File: src/rtl/sdram_frame_reader.sv
// Avalon-MM burst read master: fetches one frame from the HPS f2h_sdram port
// and streams it out through a first-word-fall-through FIFO.
module sdram_frame_reader #(
  parameter int ADDR_W     = 29,
  parameter int DATA_W     = 64,
  parameter int BURST_W    = 8,
  parameter int BURST_LEN  = 16,
  parameter int FIFO_DEPTH = 64,
  parameter int CNT_W      = 24
) (
  input  logic              clk100,
  input  logic              reset,
  input  logic              start,
  input  logic [ADDR_W-1:0] base_addr,
  input  logic [CNT_W-1:0]  frame_words,
  output logic              busy,
  output logic              done,
  output logic [ADDR_W-1:0] avm_address,
  output logic [BURST_W-1:0] avm_burstcount,
  output logic              avm_read,
  input  logic              avm_waitrequest,
  input  logic [DATA_W-1:0] avm_readdata,
  input  logic              avm_readdatavalid,
  output logic [DATA_W-1:0] out_data,
  output logic              out_valid,
  input  logic              out_ready,
  output logic              out_sof,
  output logic              out_eof
);

  localparam int AW = $clog2(FIFO_DEPTH);
  localparam int OW = AW + 1;
  localparam int SW = AW + 2;

  typedef enum logic [1:0] {IDLE, REQ, HOLD, DRAIN} state_t;

  state_t             state, state_next;
  logic [ADDR_W-1:0]  addr_q;
  logic [BURST_W-1:0] burst_q, len_c;
  logic [CNT_W-1:0]   remaining, frame_len, pop_idx, len_src;
  logic [OW-1:0]      fifo_count, outstanding;
  logic [AW-1:0]      wr_ptr, rd_ptr;
  logic [DATA_W-1:0]  mem [FIFO_DEPTH];
  logic               done_q, accept, push, pop, credit_ok;
  logic               start_frame, start_empty, last_burst;

  assign start_frame = (state == IDLE) && start && (frame_words != '0);
  assign start_empty = (state == IDLE) && start && (frame_words == '0);

  // Credit is always free at frame start, so the first burst is loaded straight from IDLE.
  assign len_src    = (state == IDLE) ? frame_words : remaining;
  assign len_c      = (len_src >= CNT_W'(BURST_LEN)) ? BURST_W'(BURST_LEN) : len_src[BURST_W-1:0];
  assign credit_ok  = (SW'(fifo_count) + SW'(outstanding) + SW'(len_c)) <= SW'(FIFO_DEPTH);
  assign accept     = (state == HOLD) && !avm_waitrequest;
  assign last_burst = (remaining == CNT_W'(burst_q));
  assign push       = avm_readdatavalid && (outstanding != '0);
  assign pop        = out_valid && out_ready;

  always_ff @(posedge clk100) begin
    if (reset) state <= IDLE;
    else       state <= state_next;
  end

  always_comb begin
    state_next = state;
    case (state)
      IDLE:    if (start_frame) state_next = HOLD;
      REQ:     if (credit_ok) state_next = HOLD;
      HOLD:    if (accept) state_next = last_burst ? DRAIN : REQ;
      DRAIN:   if (pop && out_eof) state_next = IDLE;
      default: state_next = IDLE;
    endcase
  end

  always_comb begin
    busy           = (state != IDLE);
    avm_read       = (state == HOLD);
    avm_address    = addr_q;
    avm_burstcount = burst_q;
    done           = done_q;
    out_valid      = (fifo_count != '0);
    out_data       = out_valid ? mem[rd_ptr] : '0;
    out_sof        = out_valid && (pop_idx == '0);
    out_eof        = out_valid && (pop_idx == frame_len - CNT_W'(1));
  end

  always_ff @(posedge clk100) begin
    if (reset) begin
      addr_q      <= '0;
      burst_q     <= '0;
      remaining   <= '0;
      frame_len   <= '0;
      pop_idx     <= '0;
      outstanding <= '0;
      fifo_count  <= '0;
      wr_ptr      <= '0;
      rd_ptr      <= '0;
      done_q      <= 1'b0;
    end else begin
      done_q <= start_empty || (pop && out_eof);
      if (start_frame) begin
        addr_q    <= base_addr;
        remaining <= frame_words;
        frame_len <= frame_words;
        burst_q   <= len_c;
        pop_idx   <= '0;
      end else if ((state == REQ) && credit_ok) begin
        burst_q <= len_c;
      end else if (accept) begin
        addr_q    <= addr_q + ADDR_W'(burst_q);
        remaining <= remaining - CNT_W'(burst_q);
      end
      if (pop) begin
        pop_idx <= pop_idx + CNT_W'(1);
        rd_ptr  <= rd_ptr + AW'(1);
      end
      if (push) wr_ptr <= wr_ptr + AW'(1);
      // Accept and return in the same cycle net out against each other.
      outstanding <= outstanding + (accept ? OW'(burst_q) : '0) - (push ? OW'(1) : '0);
      case ({push, pop})
        2'b10:   fifo_count <= fifo_count + OW'(1);
        2'b01:   fifo_count <= fifo_count - OW'(1);
        default: fifo_count <= fifo_count;
      endcase
    end
  end

  always_ff @(posedge clk100) begin
    if (push) mem[wr_ptr] <= avm_readdata;
  end

  fifo_no_overflow: assert property (@(posedge clk100) disable iff (reset)
    push |-> (fifo_count != OW'(FIFO_DEPTH)));

endmodule

File: config.mk
export PLATFORM = ihp-sg13g2
export DESIGN_NAME = sdram_frame_reader
export DESIGN_NICKNAME = d
export VERILOG_FILES = /design/src/rtl/sdram_frame_reader.sv
export SDC_FILE = /design/constraint.sdc
export NUM_CORES = 2
export LEC_CHECK = 0
export BUFFER_PORTS_ARGS = -buffer_cell sg13g2_buf_2
export CAP_MARGIN = 15
export CORE_MARGIN = 24
export CORE_UTILIZATION = 55
export DETAILED_ROUTE_END_ITERATION = 10
export MAX_ROUTING_LAYER = Metal4
export PLACE_DENSITY = 0.83
export SYNTH_ARGS = -nofsm -noshare
export SYNTH_HDL_FRONTEND = slang
export SYNTH_SLANG_ARGS = --single-unit
export TNS_END_PERCENT = 30
File: constraint.sdc
create_clock -name clk100 -period 4.9 [get_ports clk100]
set_clock_uncertainty 0.05 [all_clocks]
set_input_delay 0.49 -clock clk100 [delete_from_list [all_inputs] [get_ports clk100]]
set_output_delay 0.49 -clock clk100 [all_outputs]
set_load 0.02 [all_outputs]
File: ihp-sg13g2_excerpts/config.mk
# From ihp-sg13g2/config.mk (excerpt)
# The design's config.mk overrides what is set with ?=.
export DONT_USE_CELLS += \
sg13g2_lgcp_1 \
sg13g2_sighold \
sg13g2_slgcp_1 \
sg13g2_dfrbp_2
export IO_PLACER_V ?= Metal2
export IO_PLACER_H ?= Metal3
export CORE_MARGIN ?= 17.5
export PLACE_DENSITY ?= 0.65
export MIN_ROUTING_LAYER    ?= Metal2
export MAX_ROUTING_LAYER    ?= Metal5
File: ihp-sg13g2_excerpts/tech.lef
# From ihp-sg13g2/lef/sg13g2_tech.lef (excerpt)
LAYER Metal1
  TYPE ROUTING ;
  DIRECTION HORIZONTAL ;
  PITCH 0.42 ;
  WIDTH 0.16 ;
END Metal1
LAYER Metal2
  TYPE ROUTING ;
  DIRECTION VERTICAL ;
  PITCH 0.48 ;
  WIDTH 0.20 ;
END Metal2
LAYER Metal3
  TYPE ROUTING ;
  DIRECTION HORIZONTAL ;
  PITCH 0.42 ;
  WIDTH 0.20 ;
END Metal3
LAYER Metal4
  TYPE ROUTING ;
  DIRECTION VERTICAL ;
  PITCH 0.48 ;
  WIDTH 0.20 ;
END Metal4
LAYER Metal5
  TYPE ROUTING ;
  DIRECTION HORIZONTAL ;
  PITCH 0.42 ;
  WIDTH 0.20 ;
END Metal5
# From ihp-sg13g2/lef/sg13g2_stdcell.lef (excerpt)
SITE CoreSite
  CLASS CORE ;
  SIZE 0.48 BY 3.78 ;
END CoreSite
File: ihp-sg13g2_excerpts/setRC.tcl
# From ihp-sg13g2/setRC.tcl (excerpt)
# kohm/um and pF/um, for estimates until the routed wires are extracted.
set_layer_rc -layer Metal2 -resistance 2.53519E-03 -capacitance 1.69121E-04
set_layer_rc -layer Metal3 -resistance 1.54329E-03 -capacitance 1.82832E-04
set_layer_rc -layer Metal4 -resistance 6.31424E-04 -capacitance 1.66454E-04
set_layer_rc -layer Metal5 -resistance 6.84051E-04 -capacitance 8.57431E-05
set_wire_rc -signal -resistance 2.07259E-03 -capacitance 1.73072E-04
set_wire_rc -clock -resistance 2.48603E-03 -capacitance 1.44812E-04
File: ihp-sg13g2_excerpts/cells.lib
/* Excerpt of the cell library that the flow read, with its values unchanged. It holds, for a
   selection of cell families, the type with the most instances after synthesis. Some cells of the
   worst setup path after synthesis are included. Delay tables are given for some arcs of that path,
   cut to the rows and columns near its slews and loads. Where several tables fit an arc's edges,
   the slowest sets its delay; tables that set no delay on this path are left out. Further tables
   are examples, with their first few index points only. Everything else is left out. */
/* ihp-sg13g2/lib/sg13g2_stdcell_typ_1p20V_25C.lib */
library (sg13g2_stdcell_typ_1p20V_25C) {
  delay_model : table_lookup;
  capacitive_load_unit (1,pf);
  leakage_power_unit : "1pW";
  time_unit : "1ns";
  voltage_unit : "1V";
  nom_temperature : 25;
  nom_voltage : 1.2;
  operating_conditions (sg13g2_stdcell_typ_1p20V_25C) {
    process : 1;
    temperature : 25;
    voltage : 1.2;
  }
  power_lut_template (POWER_7x7ds1) {
    variable_1 : input_transition_time;
    variable_2 : total_output_net_capacitance;
  }
  lu_table_template (TIMING_DELAY_7x7ds1) {
    variable_1 : input_net_transition;
    variable_2 : total_output_net_capacitance;
  }
  power_lut_template (passive_POWER_7x1ds1) {
    variable_1 : input_transition_time;
  }
  cell (sg13g2_buf_1) {
    area : 7.2576;
    cell_leakage_power : 110.317;
    pin (X) {
      direction : "output";
      function : "A";
      max_capacitance : 0.3;
    }
    pin (A) {
      direction : "input";
      capacitance : 0.00226339;
    }
  }
  cell (sg13g2_buf_4) {
    area : 14.5152;
    pin (X) {
      direction : "output";
      function : "A";
      max_capacitance : 1.2;
      timing () {
        related_pin : "A";
        timing_sense : positive_unate;
        timing_type : combinational;
        cell_fall (TIMING_DELAY_7x7ds1) {
          index_1 ("0.0186, 0.0966");
          index_2 ("0.001, 0.0936");
          values ( \
            "0.0624446, 0.126646", \
            "0.0998451, 0.165055" \
          );
        }
      }
    }
    pin (A) {
      direction : "input";
      capacitance : 0.00370215;
    }
  }
  cell (sg13g2_dfrbpq_1) {
    area : 48.9888;
    cell_leakage_power : 510.516;
    pin (Q) {
      direction : "output";
      function : "IQ";
      max_capacitance : 0.3;
      timing () {
        related_pin : "CLK";
        timing_sense : non_unate;
        timing_type : rising_edge;
        cell_fall (TIMING_DELAY_7x7ds1) {
          index_1 ("0.0186, 0.0966");
          index_2 ("0.001, 0.0234");
          values ( \
            "0.154285, 0.209118", \
            "0.191894, 0.246853" \
          );
        }
      }
    }
    pin (CLK) {
      direction : "input";
      capacitance : 0.00276968;
      internal_power () {
        rise_power (passive_POWER_7x1ds1) {
          index_1 ("0.0186, 0.0966, 0.174");
          values ( \
            "0.0110468, 0.0106605, 0.0106869" \
          );
        }
      }
    }
    pin (D) {
      direction : "input";
      capacitance : 0.00141962;
    }
    pin (RESET_B) {
      direction : "input";
      capacitance : 0.00508666;
    }
    ff (IQ,IQN) {
      clear : "RESET_B'";
      clocked_on : "CLK";
      next_state : "D";
    }
  }
  cell (sg13g2_mux2_1) {
    area : 18.144;
    cell_leakage_power : 246.339;
    pin (X) {
      direction : "output";
      function : "(!S*A0)+(S*A1)";
      max_capacitance : 0.3;
      timing () {
        related_pin : "S";
        timing_sense : positive_unate;
        timing_type : combinational;
        when : "(!A0 * A1)";
        cell_fall (TIMING_DELAY_7x7ds1) {
          index_1 ("0.0186, 0.0966, 0.174");
          index_2 ("0.001, 0.0234, 0.039");
          values ( \
            "0.108231, 0.174103, 0.210186", \
            "0.13872, 0.20482, 0.241274", \
            "0.160688, 0.228133, 0.264794" \
          );
        }
      }
      internal_power () {
        related_pin : "S";
        rise_power (POWER_7x7ds1) {
          index_1 ("0.0186, 0.0966, 0.174");
          index_2 ("0.001, 0.0234");
          values ( \
            "0.00907677, 0.00945737", \
            "0.00898543, 0.00934673", \
            "0.00895423, 0.00924473" \
          );
        }
      }
    }
    pin (A0) {
      direction : "input";
      capacitance : 0.00278055;
    }
    pin (A1) {
      direction : "input";
      capacitance : 0.00288461;
    }
    pin (S) {
      direction : "input";
      capacitance : 0.00505031;
    }
  }
  cell (sg13g2_nand2_1) {
    area : 7.2576;
    pin (Y) {
      direction : "output";
      function : "!(A*B)";
      max_capacitance : 0.3;
      timing () {
        related_pin : "A";
        timing_sense : negative_unate;
        timing_type : combinational;
        cell_fall (TIMING_DELAY_7x7ds1) {
          index_1 ("0.0186, 0.0966");
          index_2 ("0.001, 0.0234");
          values ( \
            "0.0301493, 0.124142", \
            "0.0529312, 0.165599" \
          );
        }
      }
    }
    pin (A) {
      direction : "input";
      capacitance : 0.00288593;
    }
    pin (B) {
      direction : "input";
      capacitance : 0.00297812;
    }
  }
  cell (sg13g2_nor3_1) {
    area : 9.072;
    pin (Y) {
      direction : "output";
      function : "!(A+B+C)";
      max_capacitance : 0.3;
      timing () {
        related_pin : "A";
        timing_sense : negative_unate;
        timing_type : combinational;
        cell_rise (TIMING_DELAY_7x7ds1) {
          index_1 ("0.0186, 0.0966");
          index_2 ("0.001, 0.0234, 0.039");
          values ( \
            "0.0767666, 0.275602, 0.412142", \
            "0.10234, 0.302984, 0.439952" \
          );
        }
      }
    }
    pin (A) {
      direction : "input";
      capacitance : 0.00301098;
    }
    pin (B) {
      direction : "input";
      capacitance : 0.00302226;
    }
    pin (C) {
      direction : "input";
      capacitance : 0.00289876;
    }
  }
  cell (sg13g2_nor4_2) {
    area : 21.7728;
    pin (Y) {
      direction : "output";
      function : "!(A+B+C+D)";
      max_capacitance : 0.6;
      timing () {
        related_pin : "B";
        timing_sense : negative_unate;
        timing_type : combinational;
        cell_rise (TIMING_DELAY_7x7ds1) {
          index_1 ("0.0186, 0.0966, 0.174");
          index_2 ("0.001, 0.0468");
          values ( \
            "0.106402, 0.381209", \
            "0.131772, 0.407908", \
            "0.148284, 0.429142" \
          );
        }
      }
    }
    pin (A) {
      direction : "input";
      capacitance : 0.00575888;
    }
    pin (B) {
      direction : "input";
      capacitance : 0.00571716;
    }
    pin (C) {
      direction : "input";
      capacitance : 0.00567206;
    }
    pin (D) {
      direction : "input";
      capacitance : 0.00553397;
    }
  }
  cell (sg13g2_or4_1) {
    area : 14.5152;
    pin (X) {
      direction : "output";
      function : "(A+B+C+D)";
      max_capacitance : 0.3;
      timing () {
        related_pin : "A";
        timing_sense : positive_unate;
        timing_type : combinational;
        cell_fall (TIMING_DELAY_7x7ds1) {
          index_1 ("0.0186, 0.0966");
          index_2 ("0.001, 0.0234");
          values ( \
            "0.186325, 0.273292", \
            "0.21251, 0.299456" \
          );
        }
      }
    }
    pin (A) {
      direction : "input";
      capacitance : 0.00258785;
    }
    pin (B) {
      direction : "input";
      capacitance : 0.00249715;
    }
    pin (C) {
      direction : "input";
      capacitance : 0.00246439;
    }
    pin (D) {
      direction : "input";
      capacitance : 0.00238229;
    }
  }
}
# Word level (Yosys, flattened, before mapping)
# Memory sizes are Yosys's and may differ from the RTL's. A register that Yosys moved wholly into a read port is not among the register bits.
# Index checks and enable logic that the tools add are counted.
[op_classes]
n_reduce_logical = 25
n_div = 0
shift = 0
multipliers = 0
addsub = 12
eq_ne = 12
bitwise = 0
muxes = 26
n_lt_le_gt_ge = 2
[ops]
columns = ["op", "n"]
rows = [
  ["$mux W24", 6],
  ["$mux W29", 3],
  ["$mux W64", 1],
  ["$logic_not A24 Y1", 2],
  ["$add A29 B8 Y29", 1],
  ["$add A24 B1 Y24 const B", 1],
  ["$eq A24 B24 Y1", 1],
  ["$eq A24 B8 Y1", 1],
  ["$ge A24 B5 Y1 const B", 1],
  ["$mux W8", 3],
  ["$reduce_bool A24 Y1", 1],
  ["$sub A24 B1 Y24 const B", 1],
  ["$sub A24 B8 Y24", 1],
  ["$pmux W7 S2", 1],
  ["$reduce_bool A7 Y1", 2],
  ["$add A6 B1 Y6 const B", 2],
  ["$mux W6", 2],
  ["$logic_and A1 B1 Y1", 10],
  ["$mux W2", 5],
  ["$reduce_bool A2 Y1", 5],
  ["$add A7 B7 Y8", 1],
  ["$add A8 B8 Y8", 1],
  ["$le A8 B7 Y1 const B", 1],
  ["$ne A2 B2 Y1 const B", 4],
  ["other kinds (15)", 20],
]
[word_totals]
ram_bits = 4096
input_bits = 123
rom_bits = 0
mem_count = 1
latch_bits = 0
register_bits = 138
[mem_list]
columns = ["memory", "words", "word_bits", "read_ports", "rd_ports_with_merged_regs", "write_ports", "line", "source"]
rows = [
  ["mem", 64, 64, 1, 1, 1, "43", "logic [DATA_W-1:0] mem [FIFO_DEPTH];"],
]

# Longest topological paths before layout
[depth]
word_depth = 9
mapped_depth = 20

# Least setup slack after synthesis
# Ideal clock, no wire load.
[synth_path]
path_kind = "reg-to-output"
startpoint = "register frame_len[0]"
endpoint = "output out_eof"
stages_incl_launch_ff = 14
required_time_ps = 4360
n_path_buf = 4
arrival_time_ps = 1859
slack_ps = 2501
path_cell_list = "dfrbpq_1 > buf_2 > or4_1 > buf_4 > nor4_2 > nand4_1 > buf_2 > nor4_2 > nor2b_1 > buf_2 > nand2_1 > mux2_1 > or3_1 > nor3_1"
[synth_between]
elab_chain_len = 3
[synth_rtl]
columns = ["element", "line", "source"]
rows = [
  ["start: declaration", "40", "logic [CNT_W-1:0] remaining, frame_len, pop_idx, len_src;"],
  ["start signal: assignment", "104", "frame_len <= frame_words;"],
  ["$sub A24 B1 Y24", "84", "out_eof = out_valid && (pop_idx == frame_len - CNT_W'(1));"],
  ["$eq A24 B24 Y1", "84", ""],
  ["$logic_and A1 B1 Y1", "84", ""],
  ["end: declaration", "28", "output logic out_eof"],
]
# No other way between the ends.

# Worst setup path in the final report
[layout_path]
startpoint = "register fifo_count[2]"
endpoint = "output out_data[35]"
[layout_between]
elab_chain_len = 2
[layout_rtl]
columns = ["element", "line", "source"]
rows = [
  ["start: declaration", "41", "logic [OW-1:0] fifo_count, outstanding;"],
  ["start signal: assignment", "121", "2'b10: fifo_count <= fifo_count + OW'(1);"],
  ["start signal: assignment", "122", "2'b01: fifo_count <= fifo_count - OW'(1);"],
  ["start signal: assignment", "123", "default: fifo_count <= fifo_count;"],
  ["$reduce_bool A7 Y1", "81", "out_valid = (fifo_count != '0);"],
  ["$mux W64", "82", "out_data = out_valid ? mem[rd_ptr] : '0;"],
  ["end: declaration", "24", "output logic [DATA_W-1:0] out_data,"],
]
# No other way between the ends.

# Use of the excerpt's cells after synthesis
[synth_cells_by_type]
columns = ["cell_type", "n", "total_area_um2"]
rows = [
  ["dfrbpq_1", 4237, 207565.5],
  ["mux2_1", 4186, 75950.8],
  ["buf_1", 1405, 10196.9],
  ["nand2_1", 186, 1349.9],
  ["nor3_1", 47, 426.4],
  ["buf_4", 8, 116.1],
  ["nor4_2", 7, 152.4],
  ["or4_1", 7, 101.6],
  ["types not in the excerpt (30)", 2518, 60724.9],
  ["total", 12601, 356584.6],
]

# Worst setup path after synthesis, arc by arc
# Ideal clock, no wire load.
[synth_path_start]
path_kind = "reg-to-output"
launch_clock_arrival_ns = 0.0000
[synth_arcs]
columns = ["cell_type", "pins", "edges", "input_transition_ns", "load_cap_pF", "arc_delay_ns", "out_arrival_ns"]
rows = [
  ["dfrbpq_1", "CLK -> Q", "rise -> fall", 0.0000, 0.0026, 0.1492, 0.1492],
  ["buf_2", "A -> X", "fall -> fall", 0.0190, 0.0166, 0.0822, 0.2314],
  ["or4_1", "A -> X", "fall -> fall", 0.0383, 0.0036, 0.2028, 0.4342],
  ["buf_4", "A -> X", "fall -> fall", 0.0438, 0.0254, 0.0915, 0.5257],
  ["nor4_2", "B -> Y", "fall -> rise", 0.0349, 0.0111, 0.1726, 0.6983],
  ["nand4_1", "B -> Y", "rise -> fall", 0.1574, 0.0026, 0.1252, 0.8235],
  ["buf_2", "A -> X", "fall -> fall", 0.0834, 0.0167, 0.1126, 0.9361],
  ["nor4_2", "D -> Y", "fall -> rise", 0.0401, 0.0080, 0.1112, 1.0473],
  ["nor2b_1", "B_N -> Y", "rise -> rise", 0.1305, 0.0027, 0.1246, 1.1719],
  ["buf_2", "A -> X", "rise -> rise", 0.0458, 0.0134, 0.0882, 1.2602],
  ["nand2_1", "A -> Y", "rise -> fall", 0.0401, 0.0050, 0.0542, 1.3143],
  ["mux2_1", "S -> X", "fall -> fall", 0.0444, 0.0056, 0.1320, 1.4463],
  ["or3_1", "A -> X", "fall -> fall", 0.0435, 0.0061, 0.1586, 1.6049],
  ["nor3_1", "A -> Y", "fall -> rise", 0.0436, 0.0200, 0.2541, 1.8590],
]
[synth_path_end]
arrival_time_ns = 1.8590
required_time_ns = 4.3600
slack_ns = 2.5010

==> out/summary.txt <==
Buffers on Ports: 226
max-fanout violation count: 4
Layout Nets: 18,490
die area: 0.7279 mm²
total negative slack: 0 ps
TritonCTS clock tree: built
gr busiest metal: Metal2
min-delay worst type: flip-flop to flip-flop
Layout area overhead: 20.42%
R2R Setup Slk: 1220 ps
hpwl dp: 582,800 µm
VDD IR-drop max: 8991 µV
Net Sw Frac: 0.1831
Worst setup EP type: output port
routed wl Metal4: 28,980 µm
Worst Tran Pin Value: 1325 ps
Slew Viols, Final: 0
RSZ-0062 raised after global routing: false
Yosys warnings: 1
Max transition margin: 0.4714
hold path startpoint: mem[36][33]$_DFFE_PP_
CTS HTree Levels: 7
root buffer cell: buf_16
max-cap viol count: 0
Routed WL: 795,900 µm
critical path startpoint category: flip-flop
global-route wire length before repair: 1,128,000 µm
Clock Latency Late Sink: 570 ps
TAP cells: 0
drt pass-1 iters: 7
wl on Metal2: 409,900 µm
total congestion overflow: 0
WS Path Type: flip-flop to output port
Ports: 230
Final period util: 0.8087
top achievable clock speed: 0.2523 GHz
Mapped Area: 0.3566 mm²
P_sw: 17.10 mW
Placer Congestion: 0.5922
WP data arrival: 3420 ps
final instance area: 0.4294 mm²
clock-pin slew on the worst setup and hold paths: 30 ps
sequential-to-total area share from yosys stat: 0.5821
Cell Pwr Density: 217.5 mW/mm²
synth unique cells: 38
status: complete, but fails checks
Crit path required time: 4360 ps
vias: 119,900
Metal3 Use GR: 0.2234
die span in x: 853.2 µm
total power draw: 93.40 mW
violated checks: max-fanout violations
leakage power: 16,850 nW
FF+latch count, synth: 4,237
initial antenna violation count: 24
layout cell share with drive strength beyond 1: 0.07295
Crit Path Max Fanout: 8
hold depth: 1
DR WL/cell: 43.27 µm
GR Layer Usage Metal4: 0.004963
Max Buffers Root-to-Sink: 5
dominant synthesized flop cell: dfrbpq_1
fin crit period: 3963 ps
Mapped Cells: 12,600
Seq pwr share: 0.532
clock sinks: 4,237
initial DRC count: 7,284
DP Area: 0.3936 mm²
Initial Util: 0.5528
row count: 212
vias in the first global route: 126,400
pin count of the biggest net entering global routing: 17
number of vias per cell: 6.518
CTS Buf Count: 727
Int Pwr: 76.28 mW
Mapped Avg Cell Area: 28.30 µm²
# setup viols final: 0
Reg2Reg Depth: 9
die extent in y: 853.2 µm
Metal3 routed WL: 357,100 µm
core box area: 0.6451 mm²
All-Layer GR Usage: 0.1876
Comb pwr share: 0.114
GR Util Metal2: 0.3265
DRC Markers: 0
clock power share: 0.354
Hold EP: mem[36][33]$_DFFE_PP_
Hold Violations, Final: 0
post-route ant nets: 0
FF-to-FF Start: fifo_count[2]$_SDFFE_PP0P_
==> placed cells by master (no fill, tap or decap), drive strengths merged, types with 50 or more instances in the layout <==
cell	Yosys	final
inv	50	50
buf	1539	2965
dlygate4sd3	0	117
o21ai	112	112
nor3	50	50
nand2	189	189
xnor2	67	67
dfrbpq	4237	4237
tiehi	1	4237
mux4	1283	1283
a221oi	59	59
and2	62	62
nor2	231	231
nor2b	80	80
mux2	4186	4186
a21oi	205	205
==> power groups by stage <==
stage | clock, mW | sequential, mW | combinational (mW)
6_report | 33.1 | 49.7 | 10.7
5_1_grt | 34.2 | 49.7 | 11.4
4_1_cts | 32.9 | 49.6 | 10.7
3_5_place_dp | 0 | 50.0 | 10.5
3_3_place_gp | 0 | 49.9 | 10.5
2_1_floorplan | 0 | 49.7 | 7.40
==> worst max-delay path by stage <==
stage	startpoint	endpoint	slack, ps	depth (start not counted)
after CTS	fifo_count[2]$_SDFFE_PP0P_	out_data[35]	420	7
final	fifo_count[2]$_SDFFE_PP0P_	out_data[35]	940	7
after floorplan	frame_len[0]$_SDFFE_PP0P_	out_eof	2500	13
after global routing	fifo_count[2]$_SDFFE_PP0P_	out_data[35]	250	7
after global placement	fifo_count[0]$_SDFFE_PP0P_	flip-flop	1180	10
after detailed placement	fifo_count[6]$_SDFFE_PP0P_	flip-flop	1080	9
==> synthesized netlist by cell type, drive strengths merged (13+ instances only) <==
master  number  area (µm²)
a21oi      205        1871
a221oi      59       856.4
a22oi       34       368.9
and2        62       562.5
buf       1539       11500
dfrbpq    4237      207600
inv         50       274.0
mux2      4186       75950
mux4      1283       48890
nand2      189        1383
nand2b      25       226.8
nand3       38       344.7
nand3b      13       165.1
nand4       23       250.4
nor2       231        1687
nor2b       80       725.8
nor3        50       475.4
nor4        33       435.5
o21ai      112        1016
or2         17       154.2
xnor2       67       972.5
xor2        25       362.9
==> metrics by stage <==
stage | util | cells | hold slack (ps) | setup WS, ps
after floorplan | - | 16840 | 233.3 | 2501
after global placement | 0.6102 | 17520 | 245.4 | 1184
after detailed placement | 0.6102 | 17520 | 255.9 | 1077
after CTS | 0.6655 | 18380 | 35.54 | 416.9
after global routing | 0.6657 | 18390 | 12.36 | 254.3
final | 0.6657 | 18390 | 262.9 | 937.1
==> layer usage <==
layer	up-vias	part of all wire
Metal2	58180	0.51
Metal4	0	0.036
Metal1	58660	-
Metal3	3055	0.45
Metal5	-	0
==> registers in the layout (all words and copies together), names as in the netlist, named ones only <==
| name | count |
|---|---|
| state | 2 |
| wr_ptr | 6 |
| fifo_count | 7 |
| pop_idx | 24 |
| done | 1 |
| rd_ptr | 6 |
| avm_address | 29 |
| avm_burstcount | 5 |
| outstanding | 7 |
| frame_len | 24 |
| remaining | 24 |
| mem | 4096 |
==> final cells by class <==
class / instances / area (µm²)
tie cells: 4240 / 30770
diodes: 12 / 65.32
flip-flops and latches: 4237 / 207600
fillers: 25970 / 215700
clock buffers: 746 / 33820
multi-input cells: 6773 / 137200
repair buffers: 2336 / 19680
inverters: 50 / 274.0
==> kinds of logic after synthesis <==
family | count (synthesis) | synth area share
multiplexers | 5469 | 0.3501
flip-flops | 4237 | 0.5821
other | 2 | 0.00004071
AND/OR/NAND/NOR | 790 | 0.01906
buffers and inverters | 1589 | 0.03302
XOR/XNOR | 92 | 0.003745
AO/OA/AOI/OAI | 422 | 0.01196
==> critical path, stage by stage, from the launching register on <==
cell	delay [ps]
dfrbpq_1	240
nor4_1	1060
and2_1	370
inv_1	190
buf_1	380
buf_1	290
and2_1	170
buf_2	120
==> repair_timing <==
| action | CTS | global route |
|---|---|---|
| hold buffers | 115 | 2 |
| resized for setup | 0 | 0 |
| hold endpoints to repair | 279 | 8 |
| setup buffers | 0 | 0 |
Note: power is estimated with default switching activity, not from simulation.
